The PDK used here is ASAP7 with modified .lib files: the timing, capacitance and power values were changed, while the .lef, .gds and wire RC files are unchanged. All results below are for the modified .lib, and differ from what the original PDK gives.

<file path="src/rtl/fb_pkg.sv">
// Shared framebuffer definitions: grid geometry, RGB332 fields, fill FSM states, command structs.
// Latency: none (package only).
// Backpressure: none (package only).
package fb_pkg;

    // Character-cell grid geometry; FB_W*FB_H = 4800 fits in AW bits
    localparam int FB_W = 80;
    localparam int FB_H = 60;
    localparam int AW   = 13;

    // Command coordinate widths
    localparam int XW = 7;
    localparam int YW = 6;

    // RGB332 field positions within a cell byte
    localparam int R_MSB = 7;
    localparam int R_LSB = 5;
    localparam int G_MSB = 4;
    localparam int G_LSB = 2;
    localparam int B_MSB = 1;
    localparam int B_LSB = 0;

    typedef enum logic [1:0] {
        IDLE = 2'd0,
        FILL = 2'd1,
        DONE = 2'd2
    } fb_state_t;

    // Rectangle command as captured from the command port
    typedef struct packed {
        logic [XW-1:0] x;
        logic [YW-1:0] y;
        logic [XW-1:0] w;
        logic [YW-1:0] h;
        logic [7:0]    color;
    } rect_cmd_t;

    // Command after clipping against the grid
    typedef struct packed {
        logic          empty;
        logic [XW-1:0] x_end;
        logic [YW-1:0] y_end;
        logic [AW-1:0] row_base;
    } rect_clip_t;

    // y*FB_W without a multiplier: y*64 + y*16
    function automatic logic [AW-1:0] row_base_of(input logic [YW-1:0] y);
        return AW'({y, 6'b0}) + AW'({y, 4'b0});
    endfunction

    // Pack separate colour components into one RGB332 byte
    function automatic logic [7:0] rgb332(input logic [2:0] r, input logic [2:0] g,
                                          input logic [1:0] b);
        logic [7:0] px;
        px = '0;
        px[R_MSB:R_LSB] = r;
        px[G_MSB:G_LSB] = g;
        px[B_MSB:B_LSB] = b;
        return px;
    endfunction

endpackage

</file>
<file path="src/rtl/fb_rect_fill_clip.sv">
// Clips a rectangle command to the grid and derives the first row's base address.
// Latency: combinational, zero cycles.
// Backpressure: none; pure function of the command fields.
module fb_rect_fill_clip
    import fb_pkg::*;
(
    input  rect_cmd_t  cmd,
    output rect_clip_t clip
);

    logic [XW:0] x_sum;
    logic [YW:0] y_sum;

    // Sums are one bit wider than the operands so x+w and y+h never wrap
    always_comb begin
        clip  = '0;
        x_sum = {1'b0, cmd.x} + {1'b0, cmd.w};
        y_sum = {1'b0, cmd.y} + {1'b0, cmd.h};

        clip.empty = (cmd.x >= XW'(FB_W)) || (cmd.y >= YW'(FB_H)) ||
                     (cmd.w == '0) || (cmd.h == '0);

        // Non-empty commands have x<FB_W and w>=1, so the sum is at least 1
        if (x_sum > (XW+1)'(FB_W))
            clip.x_end = XW'(FB_W - 1);
        else
            clip.x_end = x_sum[XW-1:0] - XW'(1);

        if (y_sum > (YW+1)'(FB_H))
            clip.y_end = YW'(FB_H - 1);
        else
            clip.y_end = y_sum[YW-1:0] - YW'(1);

        clip.row_base = row_base_of(cmd.y);
    end

endmodule

</file>
<file path="src/rtl/fb_rect_fill.sv">
// Rectangle fill engine: one command in, one clipped row-major framebuffer write per grant.
// Latency: first write 1 cycle after accept; done 1 cycle after the last granted write.
// Backpressure: cmd_ready low while busy; write address/data hold until fb_gnt.
module fb_rect_fill
    import fb_pkg::*;
(
    input  logic          CLK,
    input  logic          RST,
    input  logic          cmd_valid,
    output logic          cmd_ready,
    input  logic [XW-1:0] cmd_x,
    input  logic [YW-1:0] cmd_y,
    input  logic [XW-1:0] cmd_w,
    input  logic [YW-1:0] cmd_h,
    input  logic [7:0]    cmd_color,
    output logic          fb_we,
    input  logic          fb_gnt,
    output logic [AW-1:0] fb_addr,
    output logic [7:0]    fb_data,
    output logic          busy,
    output logic          done
);

    fb_state_t     state;
    rect_cmd_t     cmd;
    rect_clip_t    clip;

    logic [XW-1:0] col;
    logic [YW-1:0] row;
    logic [XW-1:0] x_start;
    logic [XW-1:0] x_end;
    logic [YW-1:0] y_end;
    logic [AW-1:0] row_base;
    logic          accept;

    assign cmd = '{x: cmd_x, y: cmd_y, w: cmd_w, h: cmd_h, color: cmd_color};
    assign accept = cmd_valid && cmd_ready;

    fb_rect_fill_clip u_clip (
        .cmd  (cmd),
        .clip (clip)
    );

    // Fill sequencer: all outputs registered; address advances by increment, never by multiply
    always_ff @(posedge CLK) begin
        if (RST) begin
            state     <= IDLE;
            cmd_ready <= 1'b1;
            fb_we     <= 1'b0;
            fb_addr   <= '0;
            fb_data   <= '0;
            busy      <= 1'b0;
            done      <= 1'b0;
            col       <= '0;
            row       <= '0;
            x_start   <= '0;
            x_end     <= '0;
            y_end     <= '0;
            row_base  <= '0;
        end else begin
            done <= 1'b0;
            unique case (state)
                IDLE: begin
                    if (accept) begin
                        cmd_ready <= 1'b0;
                        busy      <= 1'b1;
                        if (clip.empty) begin
                            state <= DONE;
                            done  <= 1'b1;
                        end else begin
                            state    <= FILL;
                            fb_we    <= 1'b1;
                            fb_data  <= cmd_color;
                            col      <= cmd_x;
                            row      <= cmd_y;
                            x_start  <= cmd_x;
                            x_end    <= clip.x_end;
                            y_end    <= clip.y_end;
                            row_base <= clip.row_base;
                            fb_addr  <= clip.row_base + AW'(cmd_x);
                        end
                    end
                end
                FILL: begin
                    if (fb_gnt) begin
                        if (col < x_end) begin
                            col     <= col + 1'b1;
                            fb_addr <= fb_addr + 1'b1;
                        end else if (row < y_end) begin
                            col      <= x_start;
                            row      <= row + 1'b1;
                            row_base <= row_base + AW'(FB_W);
                            fb_addr  <= row_base + AW'(FB_W) + AW'(x_start);
                        end else begin
                            fb_we <= 1'b0;
                            state <= DONE;
                            done  <= 1'b1;
                        end
                    end
                end
                DONE: begin
                    state     <= IDLE;
                    cmd_ready <= 1'b1;
                    busy      <= 1'b0;
                end
                default: begin
                    state     <= IDLE;
                    cmd_ready <= 1'b1;
                    fb_we     <= 1'b0;
                    busy      <= 1'b0;
                end
            endcase
        end
    end

endmodule

</file>
<file path="config.mk">
export PLATFORM = asap7
export DESIGN_NAME = fb_rect_fill
export DESIGN_NICKNAME = d
export VERILOG_FILES = /design/src/rtl/fb_pkg.sv /design/src/rtl/fb_rect_fill_clip.sv /design/src/rtl/fb_rect_fill.sv
export SDC_FILE = /design/constraint.sdc
export NUM_CORES = 1
export LEC_CHECK = 0
export BUFFER_PORTS_ARGS = -buffer_cell BUFx2_ASAP7_75t_R
export CAP_MARGIN = 20
export CELL_PAD_IN_SITES_DETAIL_PLACEMENT = 1
export CELL_PAD_IN_SITES_GLOBAL_PLACEMENT = 2
export CORE_MARGIN = 1
export CORE_UTILIZATION = 42
export CORNER = TC
export DETAILED_ROUTE_END_ITERATION = 6
export PLACE_DENSITY_LB_ADDON = 0.1
export SYNTH_ARGS = -nofsm -noshare
export SYNTH_HDL_FRONTEND = slang
export SYNTH_SLANG_ARGS = --single-unit
export TC_NLDM_LIB_FILES = /design/modified/asap7sc7p5t_AO_RVT_TT_nldm_211120.lib /design/modified/asap7sc7p5t_INVBUF_RVT_TT_nldm_220122.lib /design/modified/asap7sc7p5t_OA_RVT_TT_nldm_211120.lib /design/modified/asap7sc7p5t_SIMPLE_RVT_TT_nldm_211120.lib /design/modified/asap7sc7p5t_SEQ_RVT_TT_nldm_220123.lib
</file>
<file path="constraint.sdc">
# times in ps, capacitances in fF
create_clock -name CLK -period 610 [get_ports CLK]
set_input_delay 61 -clock CLK [delete_from_list [all_inputs] [get_ports CLK]]
set_output_delay 61 -clock CLK [all_outputs]
set_load 3 [all_outputs]
</file>
<file path="asap7_excerpts/config.mk">
# Some lines of asap7/config.mk
# The design's config.mk overrides what is set with ?=.
export DONT_USE_CELLS          = *x1p*_ASAP7* *xp*_ASAP7*
export DONT_USE_CELLS          += SDF* ICG*
export MIN_ROUTING_LAYER       ?= M2
export MIN_CLK_ROUTING_LAYER   ?= M4
export MAX_ROUTING_LAYER       ?= M7
</file>
<file path="asap7_excerpts/tech.lef">
# Some lines of asap7/lef/asap7_tech_1x_201209.lef
LAYER M1
  TYPE ROUTING ;
  DIRECTION VERTICAL ;
  PITCH 0.036 ;
  WIDTH 0.018 ;
END M1
LAYER M2
  TYPE ROUTING ;
  DIRECTION HORIZONTAL ;
  WIDTH 0.018 ;
  PITCH 0.045 0.036 ;
END M2
LAYER M3
  TYPE ROUTING ;
  DIRECTION VERTICAL ;
  PITCH 0.036 ;
  WIDTH 0.018 ;
END M3
LAYER M4
  TYPE ROUTING ;
  DIRECTION HORIZONTAL ;
  PITCH 0.048 ;
  WIDTH 0.024 ;
END M4
LAYER M5
  TYPE ROUTING ;
  DIRECTION VERTICAL ;
  PITCH 0.048 ;
  WIDTH 0.024 ;
END M5
LAYER M6
  TYPE ROUTING ;
  DIRECTION HORIZONTAL ;
  PITCH 0.064 ;
  WIDTH 0.032 ;
END M6
LAYER M7
  TYPE ROUTING ;
  DIRECTION VERTICAL ;
  PITCH 0.064 ;
  WIDTH 0.032 ;
  TYPE ROUTING ;
  DIRECTION VERTICAL ;
END M7
# Some lines of asap7/lef/asap7sc7p5t_28_R_1x_220121a.lef
SITE asap7sc7p5t
  CLASS CORE ;
  SIZE 0.054 BY 0.270 ;
END asap7sc7p5t
</file>
<file path="asap7_excerpts/setRC.tcl">
# Some lines of asap7/setRC.tcl
# kohm/um and fF/um, for estimates until the routed wires are extracted.
set_layer_rc -layer M2 -resistance 4.62311E-02 -capacitance 1.84542E-01
set_layer_rc -layer M3 -resistance 3.63251E-02 -capacitance 1.53955E-01
set_layer_rc -layer M4 -resistance 2.03083E-02 -capacitance 1.89434E-01
set_layer_rc -layer M5 -resistance 1.93005E-02 -capacitance 1.71593E-01
set_layer_rc -layer M6 -resistance 1.18619E-02 -capacitance 1.76146E-01
set_layer_rc -layer M7 -resistance 1.25311E-02 -capacitance 1.47030E-01
set_wire_rc -signal -resistance 3.23151E-02 -capacitance 1.73323E-01
set_wire_rc -clock -resistance 5.13971E-02 -capacitance 1.44549E-01
</file>
<file path="asap7_excerpts/modified/cells.lib">
/* modified .lib (not the original values) */
/* Excerpt of the modified library that the flow read. It holds, for a selection of cell families,
   the type with the most instances after synthesis (run 1). It also covers part of the worst setup
   path after layout (run 1). Delay tables are given for some arcs of that path, cut to the rows and
   columns near its slews and loads. Of an arc's conditions, only those that set its delay on the
   path are kept. The other tables are samples, cut to their first index points. All files have the
   units and conditions of the first. Other cells, attributes and tables are omitted. */
/* /design/modified/asap7sc7p5t_AO_RVT_TT_nldm_211120.lib (modified) */
library (asap7sc7p5t_AO_RVT_TT_nldm_211120) {
  delay_model : table_lookup;
  capacitive_load_unit (1,ff);
  leakage_power_unit : "1pW";
  time_unit : "1ps";
  voltage_unit : "1V";
  nom_voltage : 0.7;
  lu_table_template (delay_template_7x7_x1) {
    variable_1 : input_net_transition;
    variable_2 : total_output_net_capacitance;
  }
  cell (AO21x1_ASAP7_75t_R) {
    area : 0.08748;
    leakage_power () {
      value : 72.7998;
    }
    pin (Y) {
      direction : output;
      function : "(A1 * A2) + (B)";
    }
    pin (A1) {
      direction : input;
      capacitance : 0.43926;
    }
    pin (A2) {
      direction : input;
      capacitance : 0.450316;
    }
    pin (B) {
      direction : input;
      capacitance : 0.450882;
    }
  }
  cell (AO221x1_ASAP7_75t_R) {
    area : 0.1458;
    pin (Y) {
      direction : output;
      function : "(A1 * A2) + (B1 * B2) + (C)";
      timing () {
        related_pin : "C";
        timing_sense : positive_unate;
        timing_type : combinational;
        when : "(A1 * !A2 * !B1 * !B2)";
        cell_rise (delay_template_7x7_x1) {
          index_1 ("80, 160, 320");
          index_2 ("0.72, 1.44");
          values ( \
            "27.8869, 30.5192", \
            "35.8747, 38.6842", \
            "46.3261, 49.5522" \
          );
        }
      }
    }
    pin (A1) {
      direction : input;
      capacitance : 0.372809;
    }
    pin (A2) {
      direction : input;
      capacitance : 0.345709;
    }
    pin (B1) {
      direction : input;
      capacitance : 0.40909;
    }
    pin (B2) {
      direction : input;
      capacitance : 0.383114;
    }
    pin (C) {
      direction : input;
      capacitance : 0.38051;
    }
  }
  cell (AO31x2_ASAP7_75t_R) {
    area : 0.23328;
    pin (Y) {
      direction : output;
      function : "(A1 * A2 * A3) + (B)";
      timing () {
        related_pin : "A1";
        timing_sense : positive_unate;
        timing_type : combinational;
        cell_rise (delay_template_7x7_x1) {
          index_1 ("80, 160, 320");
          index_2 ("23.04, 46.08, 92.16");
          values ( \
            "63.0128, 98.2474, 168.505", \
            "70.0487, 105.616, 175.926", \
            "80.1508, 115.398, 185.93" \
          );
        }
      }
    }
    pin (A1) {
      direction : input;
      capacitance : 0.874972;
    }
    pin (A2) {
      direction : input;
      capacitance : 0.814443;
    }
    pin (A3) {
      direction : input;
      capacitance : 0.806314;
    }
    pin (B) {
      direction : input;
      capacitance : 0.720302;
    }
  }
}
/* /design/modified/asap7sc7p5t_INVBUF_RVT_TT_nldm_220122.lib (modified) */
library (asap7sc7p5t_INVBUF_RVT_TT_nldm_211120) {
  lu_table_template (delay_template_7x7_x1) {
    variable_1 : input_net_transition;
    variable_2 : total_output_net_capacitance;
  }
  power_lut_template (power_template_7x7_x1) {
    variable_1 : input_transition_time;
    variable_2 : total_output_net_capacitance;
  }
  cell (BUFx2_ASAP7_75t_R) {
    area : 0.0729;
    leakage_power () {
      value : 54.5704;
    }
    pin (Y) {
      direction : output;
      function : "A";
      timing () {
        related_pin : "A";
        timing_sense : positive_unate;
        timing_type : combinational;
        cell_rise (delay_template_7x7_x1) {
          index_1 ("5, 10, 20");
          index_2 ("1.44, 2.88, 5.76");
          values ( \
            "12.1688, 14.5512, 18.8445", \
            "13.4461, 15.7785, 20.1504", \
            "15.7675, 18.1156, 22.3899" \
          );
        }
      }
      internal_power () {
        related_pin : "A";
        rise_power (power_template_7x7_x1) {
          index_1 ("5, 10");
          index_2 ("1.44, 2.88, 5.76");
          values ( \
            "0.238096, 0.249482, 0.259764", \
            "0.233103, 0.243544, 0.255187" \
          );
        }
      }
    }
    pin (A) {
      direction : input;
      capacitance : 0.438109;
    }
  }
  cell (INVx1_ASAP7_75t_R) {
    area : 0.04374;
    leakage_power () {
      value : 22.5099;
    }
    pin (Y) {
      direction : output;
      function : "!A";
      timing () {
        related_pin : "A";
        timing_sense : negative_unate;
        timing_type : combinational;
        cell_rise (delay_template_7x7_x1) {
          index_1 ("5, 10");
          index_2 ("0.72, 1.44, 2.88");
          values ( \
            "3.79893, 5.41269, 8.56653", \
            "4.78465, 6.38875, 9.5221" \
          );
        }
      }
    }
    pin (A) {
      direction : input;
      capacitance : 0.582732;
    }
  }
}
/* /design/modified/asap7sc7p5t_OA_RVT_TT_nldm_211120.lib (modified) */
library (asap7sc7p5t_OA_RVT_TT_nldm_211120) {
  lu_table_template (delay_template_7x7_x1) {
    variable_1 : input_net_transition;
    variable_2 : total_output_net_capacitance;
  }
  cell (OA211x2_ASAP7_75t_R) {
    area : 0.11664;
    leakage_power () {
      value : 98.2365;
    }
    pin (Y) {
      direction : output;
      function : "(A1 * B * C) + (A2 * B * C)";
      timing () {
        related_pin : "A2";
        timing_sense : positive_unate;
        timing_type : combinational;
        cell_fall (delay_template_7x7_x1) {
          index_1 ("5, 10");
          index_2 ("1.44, 2.88");
          values ( \
            "28.402, 31.9754", \
            "29.5983, 33.161" \
          );
        }
      }
      timing () {
        related_pin : "B";
        timing_sense : positive_unate;
        timing_type : combinational;
        when : "(A1 * A2 * C)";
        cell_fall (delay_template_7x7_x1) {
          index_1 ("20, 40");
          index_2 ("1.44, 2.88");
          values ( \
            "36.1222, 39.7431", \
            "42.955, 46.528" \
          );
        }
      }
    }
    pin (A1) {
      direction : input;
      capacitance : 0.395355;
    }
    pin (A2) {
      direction : input;
      capacitance : 0.418695;
    }
    pin (B) {
      direction : input;
      capacitance : 0.318988;
    }
    pin (C) {
      direction : input;
      capacitance : 0.327608;
    }
  }
  cell (OA22x2_ASAP7_75t_R) {
    area : 0.1458;
    pin (Y) {
      direction : output;
      function : "(A1 * B1) + (A1 * B2) + (A2 * B1) + (A2 * B2)";
      timing () {
        related_pin : "B1";
        timing_sense : positive_unate;
        timing_type : combinational;
        when : "(A1 * A2 * !B2)";
        cell_fall (delay_template_7x7_x1) {
          index_1 ("10, 20");
          index_2 ("1.44, 2.88, 5.76");
          values ( \
            "24.6098, 27.7868, 32.9745", \
            "26.9441, 30.1066, 35.3175" \
          );
        }
      }
    }
    pin (A1) {
      direction : input;
      capacitance : 0.44326;
    }
    pin (A2) {
      direction : input;
      capacitance : 0.474549;
    }
    pin (B1) {
      direction : input;
      capacitance : 0.405123;
    }
    pin (B2) {
      direction : input;
      capacitance : 0.449274;
    }
  }
}
/* /design/modified/asap7sc7p5t_SIMPLE_RVT_TT_nldm_211120.lib (modified) */
library (asap7sc7p5t_SIMPLE_RVT_TT_nldm_211120) {
  lu_table_template (delay_template_7x7_x1) {
    variable_1 : input_net_transition;
    variable_2 : total_output_net_capacitance;
  }
  power_lut_template (power_template_7x7_x1) {
    variable_1 : input_transition_time;
    variable_2 : total_output_net_capacitance;
  }
  cell (AND3x1_ASAP7_75t_R) {
    area : 0.08748;
    leakage_power () {
      value : 57.4332;
    }
    pin (Y) {
      direction : output;
      function : "(A * B * C)";
      timing () {
        related_pin : "A";
        timing_sense : positive_unate;
        timing_type : combinational;
        cell_rise (delay_template_7x7_x1) {
          index_1 ("5, 10, 20");
          index_2 ("0.72, 1.44, 2.88");
          values ( \
            "11.3897, 13.3565, 16.7202", \
            "12.0635, 14.0549, 17.38", \
            "13.5539, 15.488, 18.8458" \
          );
        }
      }
    }
    pin (A) {
      direction : input;
      capacitance : 0.471804;
    }
    pin (B) {
      direction : input;
      capacitance : 0.442412;
    }
    pin (C) {
      direction : input;
      capacitance : 0.441832;
    }
  }
  cell (FAx1_ASAP7_75t_R) {
    area : 0.20412;
    leakage_power () {
      value : 97.6069;
    }
    pin (CON) {
      direction : output;
      function : "(!A * !B) + (!A * !CI) + (!B * !CI)";
      timing () {
        related_pin : "A";
        timing_sense : negative_unate;
        timing_type : combinational;
        cell_rise (delay_template_7x7_x1) {
          index_1 ("5, 10, 20");
          index_2 ("0.72, 1.44");
          values ( \
            "11.269, 14.5747", \
            "12.2077, 15.5449", \
            "13.8873, 17.2204" \
          );
        }
      }
    }
    pin (SN) {
      direction : output;
      function : "(A * B * !CI) + (A * !B * CI) + (!A * B * CI) + (!A * !B * !CI)";
    }
    pin (A) {
      direction : input;
      capacitance : 1.2606;
    }
    pin (B) {
      direction : input;
      capacitance : 1.37773;
    }
    pin (CI) {
      direction : input;
      capacitance : 1.03118;
    }
  }
  cell (NAND2x1_ASAP7_75t_R) {
    area : 0.08748;
    leakage_power () {
      value : 41.056;
    }
    pin (Y) {
      direction : output;
      function : "(!A) + (!B)";
      timing () {
        related_pin : "A";
        timing_sense : negative_unate;
        timing_type : combinational;
        cell_rise (delay_template_7x7_x1) {
          index_1 ("5, 10, 20");
          index_2 ("0.72, 1.44, 2.88");
          values ( \
            "7.05643, 9.07208, 13.0035", \
            "8.2229, 10.3047, 14.223", \
            "10.7105, 12.7531, 16.7199" \
          );
        }
      }
    }
    pin (A) {
      direction : input;
      capacitance : 0.722834;
    }
    pin (B) {
      direction : input;
      capacitance : 0.722942;
    }
  }
  cell (NOR2x1_ASAP7_75t_R) {
    area : 0.08748;
    leakage_power () {
      value : 36.9283;
    }
    pin (Y) {
      direction : output;
      function : "(!A * !B)";
      timing () {
        related_pin : "A";
        timing_sense : negative_unate;
        timing_type : combinational;
        cell_rise (delay_template_7x7_x1) {
          index_1 ("10, 20");
          index_2 ("2.88, 5.76, 11.52");
          values ( \
            "18.6318, 29.3175, 50.6073", \
            "21.2911, 32.0036, 53.3352" \
          );
        }
      }
    }
    pin (A) {
      direction : input;
      capacitance : 0.75102;
    }
    pin (B) {
      direction : input;
      capacitance : 0.762885;
    }
  }
  cell (OR3x1_ASAP7_75t_R) {
    area : 0.08748;
    leakage_power () {
      value : 53.3447;
    }
    pin (Y) {
      direction : output;
      function : "(A) + (B) + (C)";
      timing () {
        related_pin : "A";
        timing_sense : positive_unate;
        timing_type : combinational;
        cell_rise (delay_template_7x7_x1) {
          index_1 ("5, 10");
          index_2 ("0.72, 1.44, 2.88");
          values ( \
            "8.91415, 10.9645, 14.8611", \
            "10.0369, 12.0834, 15.9861" \
          );
        }
      }
    }
    pin (A) {
      direction : input;
      capacitance : 0.479122;
    }
    pin (B) {
      direction : input;
      capacitance : 0.44798;
    }
    pin (C) {
      direction : input;
      capacitance : 0.448212;
    }
  }
  cell (XNOR2x2_ASAP7_75t_R) {
    area : 0.16038;
    leakage_power () {
      value : 125.365;
    }
    pin (Y) {
      direction : output;
      function : "(A * B) + (!A * !B)";
      timing () {
        related_pin : "A";
        timing_sense : positive_unate;
        timing_type : combinational;
        when : "B";
        cell_rise (delay_template_7x7_x1) {
          index_1 ("5, 10, 20");
          index_2 ("1.44, 2.88");
          values ( \
            "12.0658, 14.1021", \
            "12.702, 14.738", \
            "13.9407, 15.97" \
          );
        }
      }
      internal_power () {
        related_pin : "B";
        when : "!A";
        rise_power (power_template_7x7_x1) {
          index_1 ("5, 10");
          index_2 ("1.44, 2.88");
          values ( \
            "0.675774, 0.68659", \
            "0.67031, 0.680678" \
          );
        }
      }
    }
    pin (A) {
      direction : input;
      capacitance : 0.700312;
    }
    pin (B) {
      direction : input;
      capacitance : 0.677051;
    }
  }
}
/* /design/modified/asap7sc7p5t_SEQ_RVT_TT_nldm_220123.lib (modified) */
library (asap7sc7p5t_SEQ_RVT_TT_nldm_220123) {
  lu_table_template (delay_template_7x7) {
    variable_1 : input_net_transition;
    variable_2 : total_output_net_capacitance;
  }
  power_lut_template (passive_power_template_7x1) {
    variable_1 : input_transition_time;
  }
  cell (DFFHQNx1_ASAP7_75t_R) {
    area : 0.2916;
    leakage_power () {
      value : 117.166;
    }
    pin (QN) {
      direction : output;
      function : "IQN";
      timing () {
        related_pin : "CLK";
        timing_sense : non_unate;
        timing_type : rising_edge;
        cell_fall (delay_template_7x7) {
          index_1 ("10, 20");
          index_2 ("2.88, 5.76, 11.52");
          values ( \
            "46.1192, 55.5634, 71.2396", \
            "48.6053, 58.0519, 73.7335" \
          );
        }
      }
    }
    pin (CLK) {
      direction : input;
      capacitance : 0.41302;
      internal_power () {
        when : "(!D * !QN)";
        fall_power (passive_power_template_7x1) {
          index_1 ("5, 10, 20");
          values ( \
            "0.59679, 0.593221, 0.587086" \
          );
        }
      }
    }
    pin (D) {
      direction : input;
      capacitance : 0.486175;
    }
    ff (IQN,IQNN) {
      clocked_on : "CLK";
      next_state : "!D";
    }
  }
}
</file>
(results with the modified .lib)
; The excerpt's cells in the synthesized netlist (run 1)
[synth_cells_by_type]
columns = cell, count, area_um2
row1 = INVx1, 85, 3.718
row2 = DFFHQNx1, 69, 20.120
row3 = BUFx2, 66, 4.811
row4 = AO21x1, 42, 3.674
row5 = OA211x2, 41, 4.782
row6 = XNOR2x2, 39, 6.255
row7 = NAND2x1, 36, 3.149
row8 = OR3x1, 28, 2.449
row9 = AND3x1, 26, 2.274
row10 = NOR2x1, 26, 2.274
row11 = AO221x1, 15, 2.187
row12 = FAx1, 11, 2.245
row13 = OA22x2, 4, 0.583
row14 = AO31x2, 1, 0.233
row15 = other types (22), 156, 19.085
row16 = total, 645, 77.843

; Cell delays on the worst setup path of the routed design (run 1)
; With extracted wires. A load is pins plus wire; the timer also models wire resistance, so a delay can differ from the table's value at that load.
[layout_launch]
path_kind = reg2reg
launch_clk_at_ps = 42.7
[layout_path_arcs]
columns = cell, arc, edge_in_out, input_wire_delay_ps, input_transition_ps, fanout, load_cap_fF, cell_delay_ps
row1 = DFFHQNx1, CLK->QN, rise->fall, 0.0, 16.4, 6, 4.48, 52.7
row2 = OA211x2, B->Y, fall->fall, 0.4, 36.2, 1, 0.48, 39.3
row3 = OA22x2, B1->Y, fall->fall, 0.0, 11.0, 1, 0.59, 23.0
row4 = OA211x2, A2->Y, fall->fall, 0.1, 8.3, 3, 1.80, 30.0
row5 = NOR2x1, A->Y, fall->rise, 0.1, 15.1, 15, 11.05, 48.8
row6 = AO31x2, A1->Y, rise->rise, 3.8, 99.9, 33, 23.90, 61.9
row7 = AO221x1, C->Y, rise->rise, 8.7, 95.2, 2, 1.17, 31.0
row8 = OA211x2, A2->Y, rise->rise, 0.1, 15.1, 1, 0.71, 23.7
[layout_capture]
t_arrival_ps = 366.4
required_time_ps = 644.9
slack_ps = 278.5

(results with the modified .lib)
==> metrics, run 1 <==
power density cells 6220 nW/µm²; DP Area 79.7 µm²; Synth async-reset ratio 0; Port Buf Inserts between 60 and 70; Clk Latency, worst-skew pair 44 ps; top cells by count, synth 85 x INVx1, 69 x DFFHQNx1, 66 x BUFx2; first-pass GRT wire length 2690 µm; clock slew at reported path FFs 18 ps; post-route minimum period between 300 and 400 ps; M4 routed WL 108 µm; Reg2Reg Depth 7; core region area 183 µm²; Worst R2R End col[2]$_SDFFE_PP0P_; startpoint of the worst hold path x_end[0]$_SDFFE_PP0P_; Hold Path Depth 1; Post-CTS Setup Bufs 0; HPWL after DPL 1240 µm; WL M2 766 µm; YS warnings 1; CP Capture Type flop; final RePlAce weighted congestion 0.532; Synth Flop Type DFFHQNx1; mapped cell area 77.8 µm²; Syn Area/Cell 0.121 µm²; CTS buffer count 9; post-layout instance area between 80 and 90 µm²; Max FO, Critical Path 33; via count 5532; final wirelength 1680 µm; grt ovf 0; status finished clean; Synth Instances approximately 650; max_slew headroom 0.497; # nets final 695; hold slack final 41.5 ps; # rows 50; cell taking the most area after synthesis DFFHQNx1; reg2reg start col[0]$_SDFFE_PP0P_; pin count of the biggest net entering global routing 43; Tot GR Track Use 0.0848; FILL cells 1196; RSZ-0062 raised after global routing false; final hold vios 0; Top Metal Used M5; Setup violations, final 0; top-area cell type share of the netlist area 0.258; VDD IR-drop max 1.13 mV; Starting Density 0.425; Setup TNS Final 0 ps; # diodes 0; max cap viols 0; measured slew at the worst slew-check pin 161 ps; DR WL/cell 2.24 µm; total power 505 µW; period utilization 0.543; FF+latch count, synth 69; CTS tree done; Post-CTS Resized 0; Die Y 15.6 µm; Worst R2R Setup Slack ~280 ps; most common cell in the netlist INVx1; vias in the first global route 5465; syn_nets 694; clk buf depth 2; CTS HTree Levels 3; vias per inst 7.37; register area share after synthesis 0.258; WP data arrival 366 ps; WHS Endpoint x_end[0]$_SDFFE_PP0P_; Worst EP required around 640 ps; Slew Viols, Final 0; Yosys cell types 36; Critical Path Source Type flop; clk_skew 2.89 ps; Sink Count 69; # IOs 63; f_max 3020 MHz; WS Path Type reg -> reg; Die Wd approximately 16 µm; Hold Buf Count CTS 0; Leak roughly 34 nW; CTS Root Cell BUFx4; share of post-route cells with drive strength above 1 0.376; routed wl M3 roughly 770 µm; largest cells by area after synthesis DFFHQNx1 26%, XNOR2x2 8.0%, BUFx2 6.2%; post-route ant nets 0; # DRC 0; DR pass1 iterations 4; type of the worst min-delay path reg -> reg; area grow syn2layout 4.34%; First DRT Iteration DRCs ~130; DIE AREA 244 µm²
==> kinds of logic after synthesis <==
group,count (synthesis),synth area share
fa+ha+maj,19,0.0423
simple gates,169,0.194
buf+inv,157,0.119
flops,69,0.258
xor+xnor,57,0.117
compound gates,174,0.268
==> flip-flops by register name (all words and copies together), names as in the netlist <==
signal and flops:
y_end 6, x_start 7, done 1, x_end 7
row_base 9, fb_we 1, fb_data 8, fb_addr 13
cmd_ready 1, state 2, col 7, row 6
busy 1
==> cell type report <==
cell class / instances / area, µm² / share of cell area
clock buffer: 9 / 0.919 / 0.0113
clock inverter: 7 / 0.598 / 0.00736
inverter: 85 / 3.72 / 0.0458
multi-input combinational: 419 / 48.4 / 0.596
sequential: 69 / 20.1 / 0.248
tap: 100 / 2.92 / 0.0359
timing repair buffer: 62 / 4.52 / 0.0556
==> report_power, final <==
group / switching (mW) / total (mW) / internal (mW) / leakage [nW]
combinational: 0.0899 / 0.219 / 0.129 / 25.6
clock: 0.0514 / 0.0953 / 0.0439 / 0.734
sequential: 0.0182 / 0.191 / 0.173 / 7.87
total: 0.160 / 0.505 / 0.345 / 34.2
==> metrics by stage <==
stage                     std cells  setup WS [ps]  utilization
after floorplan                 645            344            -
after global placement          735            289        0.436
after detailed placement        735            280        0.436
after CTS                       751            284        0.444
after global routing            751            268        0.444
final                           751            278        0.444
==> metal layers <==
| layer | up-vias | track usage |
|---|---|---|
| M3 | 208 | 0.162 |
| M6 | 0 | 0 |
| M5 | 0 | 0.0211 |
| M2 | 3123 | 0.209 |
| M7 | - | 0 |
| M4 | 36 | 0.0216 |
| M1 | 2165 | - |
==> placed cells by master (no fill, tap or decap), types with 18 or more instances in the layout <==
cell and instances:
INVx1 85, DFFHQNx1 69, BUFx2 62, AO21x1 42
OA211x2 41, XNOR2x2 39, NAND2x1 36, OR3x1 28
AND3x1 26, NOR2x1 26, OR2x2 22, XOR2x2 18
==> worst max path at each step <==
| stage | slack (ps) | to | from |
|---|---|---|---|
| final | 278 | col[2]$_SDFFE_PP0P_ | col[0]$_SDFFE_PP0P_ |
| after floorplan | 344 | row_base[9]$_SDFFE_PP0P_ | col[0]$_SDFFE_PP0P_ |
| after global routing | 268 | fb_addr[2]$_SDFFE_PP0P_ | col[0]$_SDFFE_PP0P_ |
| after CTS | 284 | col[2]$_SDFFE_PP0P_ | col[0]$_SDFFE_PP0P_ |
| after detailed placement | 280 | fb_addr[2]$_SDFFE_PP0P_ | col[0]$_SDFFE_PP0P_ |
| after global placement | 289 | fb_addr[2]$_SDFFE_PP0P_ | col[0]$_SDFFE_PP0P_ |
==> worst max-delay path: stages, from the launching register on <==
cell and delay, ps:
DFFHQNx1 53, OA211x2 39, OA22x2 23, OA211x2 30
NOR2x1 49, AO31x2 62, AO221x1 31, OA211x2 24
(Power assumes the default switching activity.)
==> inputs of run 2 (changes only) <==
Settings changed: CORE_UTILIZATION 42 to 35.
Clock period 610 ps to 300 ps, I/O delays scaled along.
(results with the modified .lib)
==> run 2 against run 1 <==
  * Cell count rose by 2.1%
  * Hold slack got worse by 26 ps
  * First-iteration DRC count fell by 7.8%
  * Routed wire length rose by 4.8%
  * Critical path depth did not move
  * Power rose by 100%
  * Critical endpoint is now row_base[12]$_SDFFE_PP0P_
  * Largest power group unchanged
  * Cell area rose by 1.1%
  * Critical path type unchanged
  * Register-to-register slack got worse by 250 ps
  * Flip-flop and latch count did not move
  * Global-route usage fell by 0.77 points
==> metrics, run 2 (synthesis results as in run 1) <==
biggest regs fb_addr: 13 flops, row_base: 9 flops, fb_data: 8 flops (unchanged); grt ovf 0 (unchanged); HPWL after DPL 1310 µm (was 1240 µm); CP Capture Type flop (unchanged); f_max 3690 MHz (was 3020 MHz); status finished clean (unchanged); clk_skew 2.95 ps (was 2.89 ps); via count 5518 (was 5532); # IOs 63 (unchanged); vias per inst 7.19 (was 7.37); pin count of the biggest net entering global routing 43 (unchanged); clock slew at reported path FFs 16 ps (was 18 ps); Slew Viols, Final 0 (unchanged); Hold Path Depth 3 (was 1); Sink Count 69 (unchanged); Starting Density 0.360 (was 0.425); period utilization 0.903 (was 0.543); CTS HTree Levels 3 (unchanged); max cap viols 0 (unchanged); final RePlAce weighted congestion 0.536 (was 0.532); share of post-route cells with drive strength above 1 0.384 (was 0.376); FILL cells 1338 (was 1196); # DRC 0 (unchanged); # nets final 703 (was 695); max_slew headroom 0.555 (was 0.497); Core Util, Final 0.379 (was 0.444); WP data arrival 309 ps (was 366 ps); # rows 54 (was 50); # diodes 0 (unchanged); WS Path Type reg -> reg (unchanged); CP dominant cell by count OA211x2 (unchanged); Max FO, Critical Path 15 (was 33); RSZ-0062 raised after global routing false (unchanged); CTS buffer count 9 (unchanged); CTS Root Cell BUFx4 (unchanged); First DRT Iteration DRCs 119 (was 129); Tot GR Track Use 0.0771 (was 0.0848); Post-CTS Setup Bufs 0 (unchanged); commonest non-fill, non-tap cell in the layout INVx1 (unchanged); clock share of power 0.181 (was 0.189); Critical Path Source Type flop (unchanged); core region area 217 µm² (was 183 µm²); Comb pwr share 0.443 (was 0.433); Die Wd 16.9 µm (was 15.6 µm); Worst path max stage delay 51 ps (was 62 ps); Largest register FFs 13 (unchanged); Setup TNS Final 0 ps (unchanged); final wirelength 1760 µm (was 1680 µm); commonest cells after routing, fill and taps aside 85 x INVx1, 69 x DFFHQNx1, 65 x BUFx2 (was 85 x INVx1, 69 x DFFHQNx1, 62 x BUFx2); clk buf depth 2 (unchanged); Reg area 20.1 µm² (unchanged); vias in the first global route 5531 (was 5465); Die Y 16.9 µm (was 15.6 µm); hold slack final 15.5 ps (was 41.5 ps); NetSw 314 µW (was 160 µW); Post-CTS Resized 0 (unchanged); Hold Buf Count CTS 0 (unchanged); Crit-path slowest cell DFFHQNx1 (was AO31x2); VDD IR-drop max 2.86 mV (was 1.13 mV); post-route ant nets 0 (unchanged); sequential power share 0.376 (was 0.378); worst path cell trace OA211x2 > OA22x2 > OA211x2 > OA21x2 > OR3x2 > AO221x1 > OA211x2 (was OA211x2 > OA22x2 > OA211x2 > NOR2x1 > AO31x2 > AO221x1 > OA211x2); P_int 717 µW (was 345 µW); DR WL/cell 2.29 µm (was 2.24 µm); Port Buf Inserts 62 (unchanged); post-route minimum period 271 ps (was 332 ps); DIE AREA 286 µm² (was 244 µm²); power density cells 12500 nW/µm² (was 6220 nW/µm²); area of the multi-input gates 48.4 µm² (unchanged); Top reg by flops fb_addr (unchanged); type of the worst min-delay path in -> reg (was reg -> reg); CTS tree done (unchanged); first-pass GRT wire length 2840 µm (was 2690 µm); Sw Ratio 0.304 (was 0.316); Worst EP required 338 ps (was 645 ps); Setup violations, final 0 (unchanged); DR pass1 iterations 4 (unchanged); Clk Latency, worst-skew pair 43 ps (was 44 ps); final hold vios 0 (unchanged); measured slew at the worst slew-check pin 142 ps (was 161 ps); area grow syn2layout 5.51% (was 4.34%); Leak 34.6 nW (was 34.2 nW); Reg2Reg Depth 7 (unchanged)
run 2: cell types whose count changed in the layout (fill, tap and decap cells not counted), sizes merged:
cell  delta
BUF     +11
INV      -3
run 2: layout make-up:
cell class | instances | share of cell area
Multi-Input combinational cell | 419 | 0.590
Clock inverter | 4 | 0.00355
Clock buffer | 12 | 0.0138
Inverter | 85 | 0.0453
Sequential cell | 69 | 0.245
Timing Repair Buffer | 70 | 0.0643
Tap cell | 108 | 0.0383
run 2: power groups by stage:
stage	Clock [mW]	Combinational (mW)	Sequential [mW]
floorplan	0	0.424	0.391
global placement	0	0.455	0.397
detailed placement	0	0.459	0.397
CTS	0.191	0.460	0.388
global route	0.201	0.480	0.391
finish	0.186	0.456	0.388
run 2: worst max-delay path, delay by kind of cell (launching register included):
family	cells	cell delay [ps]
flops	1	51
simple gates	1	36
compound gates	6	175
run 2: layer usage:
layer / wire [µm] / track usage
M2: 824 / 0.199
M3: 792 / 0.140
M4: 101 / 0.0182
M5: 41 / 0.0203
M6: 0 / 0
M7: 0 / 0
run 2: worst paths after layout:
check                           start                        end  slack [ps]
setup / recovery  col[0]$_SDFFE_PP0P_  row_base[12]$_SDFFE_PP0P_          29
hold / removal                 fb_gnt            done$_SDFF_PP0_          16
setup reg to reg  col[0]$_SDFFE_PP0P_  row_base[12]$_SDFFE_PP0P_          29
hold reg to reg     busy$_SDFFE_PP0P_          busy$_SDFFE_PP0P_          43
run 2: through the flow:
| step | total power, mW | worst slack, ps | cell area, µm² | cells |
|---|---|---|---|---|
| floorplan | 0.814 | 34.0 | 77.8 | 645 |
| global placement | 0.852 | 36.5 | 80.7 | 751 |
| detailed placement | 0.856 | 30.8 | 80.7 | 751 |
| CTS | 1.04 | 30.3 | 82.1 | 767 |
| global route | 1.07 | 22.6 | 82.1 | 767 |
| finish | 1.03 | 29.0 | 82.1 | 767 |
==> inputs of run 3 (changes only) <==
Settings changed: ABC_AREA set to 1.
(results with the modified .lib)
==> run 3 against run 2 <==
  * Sequential power grew 20%
  * Critical endpoint is now fb_addr[12]$_SDFFE_PP0P_
  * Highest routed layer unchanged
  * Utilization grew 0.84 points
  * First-iteration DRC count shrank 36%
  * Clock skew shrank 0.44 ps
  * Critical path type unchanged
==> metrics, run 3 <==
CTS HTree Levels 3 (unchanged); Port Buf Inserts 62 (unchanged); DIE AREA 298 µm² (was 286 µm²); fin cells 877 (was 767); Top reg by flops fb_addr (unchanged); top cells by count, synth 115 x NAND2x1, 112 x INVx1, 69 x DFFHQNx1 (was 85 x INVx1, 69 x DFFHQNx1, 66 x BUFx2); RSZ-0062 raised after global routing false (unchanged); commonest non-fill, non-tap cell in the layout NAND2x1 (was INVx1); pin count of the biggest net entering global routing 45 (was 43); FF+latch count, synth 69 (unchanged); Post-CTS Setup Bufs 0 (unchanged); # DRC 0 (unchanged); share of post-route cells with drive strength above 1 0.310 (was 0.384); Synth async-reset ratio 0 (unchanged); Die Wd 17.3 µm (was 16.9 µm); Tot GR Track Use 0.0781 (was 0.0771); Die Y 17.3 µm (was 16.9 µm); register area share after synthesis 0.247 (was 0.258); area grow syn2layout 9.40% (was 5.51%); WS Path Type reg -> reg (unchanged); most common cell in the netlist NAND2x1 (was INVx1); total power 1.52 mW (was 1.03 mW); cell taking the most area after synthesis DFFHQNx1 (unchanged); mapped cell area 81.6 µm² (was 77.8 µm²); Largest register FFs 13 (unchanged); P_int 976 µW (was 717 µW); NetSw 548 µW (was 314 µW); clk buf depth 2 (unchanged); Hold Buf Count CTS 0 (unchanged); Sw Ratio 0.360 (was 0.304); Comb pwr share 0.571 (was 0.443); clk_skew 2.52 ps (was 2.95 ps); f_max 4100 MHz (was 3690 MHz); CTS Root Cell BUFx4 (unchanged); Sink Count 69 (unchanged); via count 5652 (was 5518); syn_nets 757 (was 694); final RePlAce weighted congestion 0.550 (was 0.536); Leak 37.0 nW (was 34.6 nW); grt ovf 0 (unchanged); clock share of power 0.124 (was 0.181); post-route ant nets 0 (unchanged); Syn Area/Cell 0.115 µm² (was 0.121 µm²); Max FO, Critical Path 15 (unchanged); vias per inst 6.44 (was 7.19); # rows 56 (was 54); CTS tree done (unchanged); max cap viols 0 (unchanged); # IOs 63 (unchanged); First DRT Iteration DRCs 76 (was 119); Slew Viols, Final 0 (unchanged); CTS buffer count 9 (unchanged); commonest cells after routing, fill and taps aside 115 x NAND2x1, 112 x INVx1, 69 x DFFHQNx1 (was 85 x INVx1, 69 x DFFHQNx1, 65 x BUFx2); type of the worst min-delay path in -> reg (unchanged); # diodes 0 (unchanged); DR pass1 iterations 3 (was 4); first-pass GRT wire length 2980 µm (was 2840 µm); DR WL/cell 2.12 µm (was 2.29 µm); Starting Density 0.354 (was 0.360); HPWL after DPL 1470 µm (was 1310 µm); Synth Instances 708 (was 645); WP data arrival 276 ps (was 309 ps); Setup violations, final 0 (unchanged); sequential power share 0.305 (was 0.376); top-area cell type share of the netlist area 0.247 (was 0.258); Critical Path Source Type flop (unchanged); final wirelength 1860 µm (was 1760 µm); status finished clean (unchanged); max_slew headroom 0.643 (was 0.555); vias in the first global route 5767 (was 5531); Post-CTS Resized 0 (unchanged); power density cells 17100 nW/µm² (was 12500 nW/µm²); period utilization 0.813 (was 0.903); Yosys cell types 31 (was 36); CP Capture Type flop (unchanged); Worst EP required 333 ps (was 338 ps); VDD IR-drop max 5.17 mV (was 2.86 mV); Clk Latency, worst-skew pair 42 ps (was 43 ps); post-route minimum period 244 ps (was 271 ps); YS warnings 1 (unchanged); placed cells 862 (was 751); core region area 230 µm² (was 217 µm²); biggest regs fb_addr: 13 flops, row_base: 9 flops, fb_data: 8 flops (unchanged); clock slew at reported path FFs 16 ps (about the same); Setup TNS Final 0 ps (unchanged); # nets final 810 (was 703); Synth Flop Type DFFHQNx1 (unchanged); final hold vios 0 (unchanged); measured slew at the worst slew-check pin 114 ps (was 142 ps); largest cells by area after synthesis DFFHQNx1 25%, NAND2x1 12%, XOR2x2 9.4% (was DFFHQNx1 26%, XNOR2x2 8.0%, BUFx2 6.2%)
## run 3: cell types whose count changed after synthesis, sizes merged, moves of 20 or more
| cell | change |
|---|---|
| AND2 | +39 |
| AOI21 | +58 |
| BUF | -46 |
| INV | +29 |
| NAND2 | +80 |
| OA211 | -41 |
| OR3 | -20 |
| XNOR2 | -27 |
| XOR2 | +30 |
## run 3: worst paths after layout
kind | depth (start not counted) | endpoint | slack (ps) | start
worst max-delay path | 11 | fb_addr[12]$_SDFFE_PP0P_ | 56 | col[2]$_SDFFE_PP0P_
worst min-delay path | 2 | fb_data[4]$_SDFFE_PP0P_ | 6 | cmd_color[4]
worst max register to register | 11 | fb_addr[12]$_SDFFE_PP0P_ | 56 | col[2]$_SDFFE_PP0P_
worst min register to register | 1 | cmd_ready$_SDFFE_PP1P_ | 42 | cmd_ready$_SDFFE_PP1P_
## run 3: metrics by stage
step	util	instance area, µm²	hold WS (ps)	worst slack (ps)
after global placement	0.382	87.9	40.7	52.9
after detailed placement	0.382	87.9	41.6	52.6
after global routing	0.388	89.3	2.30	41.6
final	0.388	89.3	6.18	56.2
after floorplan	-	81.6	35.9	96.3
after CTS	0.388	89.3	3.96	54.2
## run 3: final cells by class
type / count / area, µm²
Inverter: 114 / 5.02
Timing Repair Buffer: 68 / 5.10
Clock buffer: 11 / 1.11
Tap cell: 112 / 3.27
Clock inverter: 4 / 0.292
Multi-Input combinational cell: 499 / 54.4
Sequential cell: 69 / 20.1
Fill cell: 1507 / 141
## run 3: power by group through the flow
stage | Combinational (mW) | Clock, mW | Sequential (mW)
global route | 0.917 | 0.202 | 0.470
global placement | 0.872 | 0 | 0.475
CTS | 0.879 | 0.194 | 0.466
floorplan | 0.766 | 0 | 0.466
detailed placement | 0.877 | 0 | 0.475
finish | 0.870 | 0.189 | 0.464
## run 3: critical path, cell delays in order (launching register included)
cell and delay (ps):
DFFHQNx1 52, INVx1 9, AOI22x1 11, NAND2x1 7, NAND2x1 7, AOI21x1 8, OAI21x1 34, INVx1 22
AOI21x1 46, AND2x2 19, NAND2x1 6, AOI21x1 8
## run 3: routing by layer
| metal | routed length [µm] | vias up | GRT usage |
|---|---|---|---|
| M7 | 0 | - | 0 |
| M6 | 0 | 0 | 0 |
| M5 | 31 | 0 | 0.0185 |
| M4 | 94 | 24 | 0.0204 |
| M3 | 844 | 149 | 0.147 |
| M2 | 891 | 3143 | 0.195 |
| M1 | - | 2336 | - |
## run 3: cells by family (layout without fill, tap and decap cells)
group / count (synthesis) / in the layout / share of synthesized area
compound gates: 169 / 169 / 0.229
xor+xnor: 60 / 60 / 0.118
fa+ha+maj: 18 / 18 / 0.0388
buf+inv: 140 / 197 / 0.0872
flops: 69 / 69 / 0.247
simple gates: 252 / 252 / 0.280
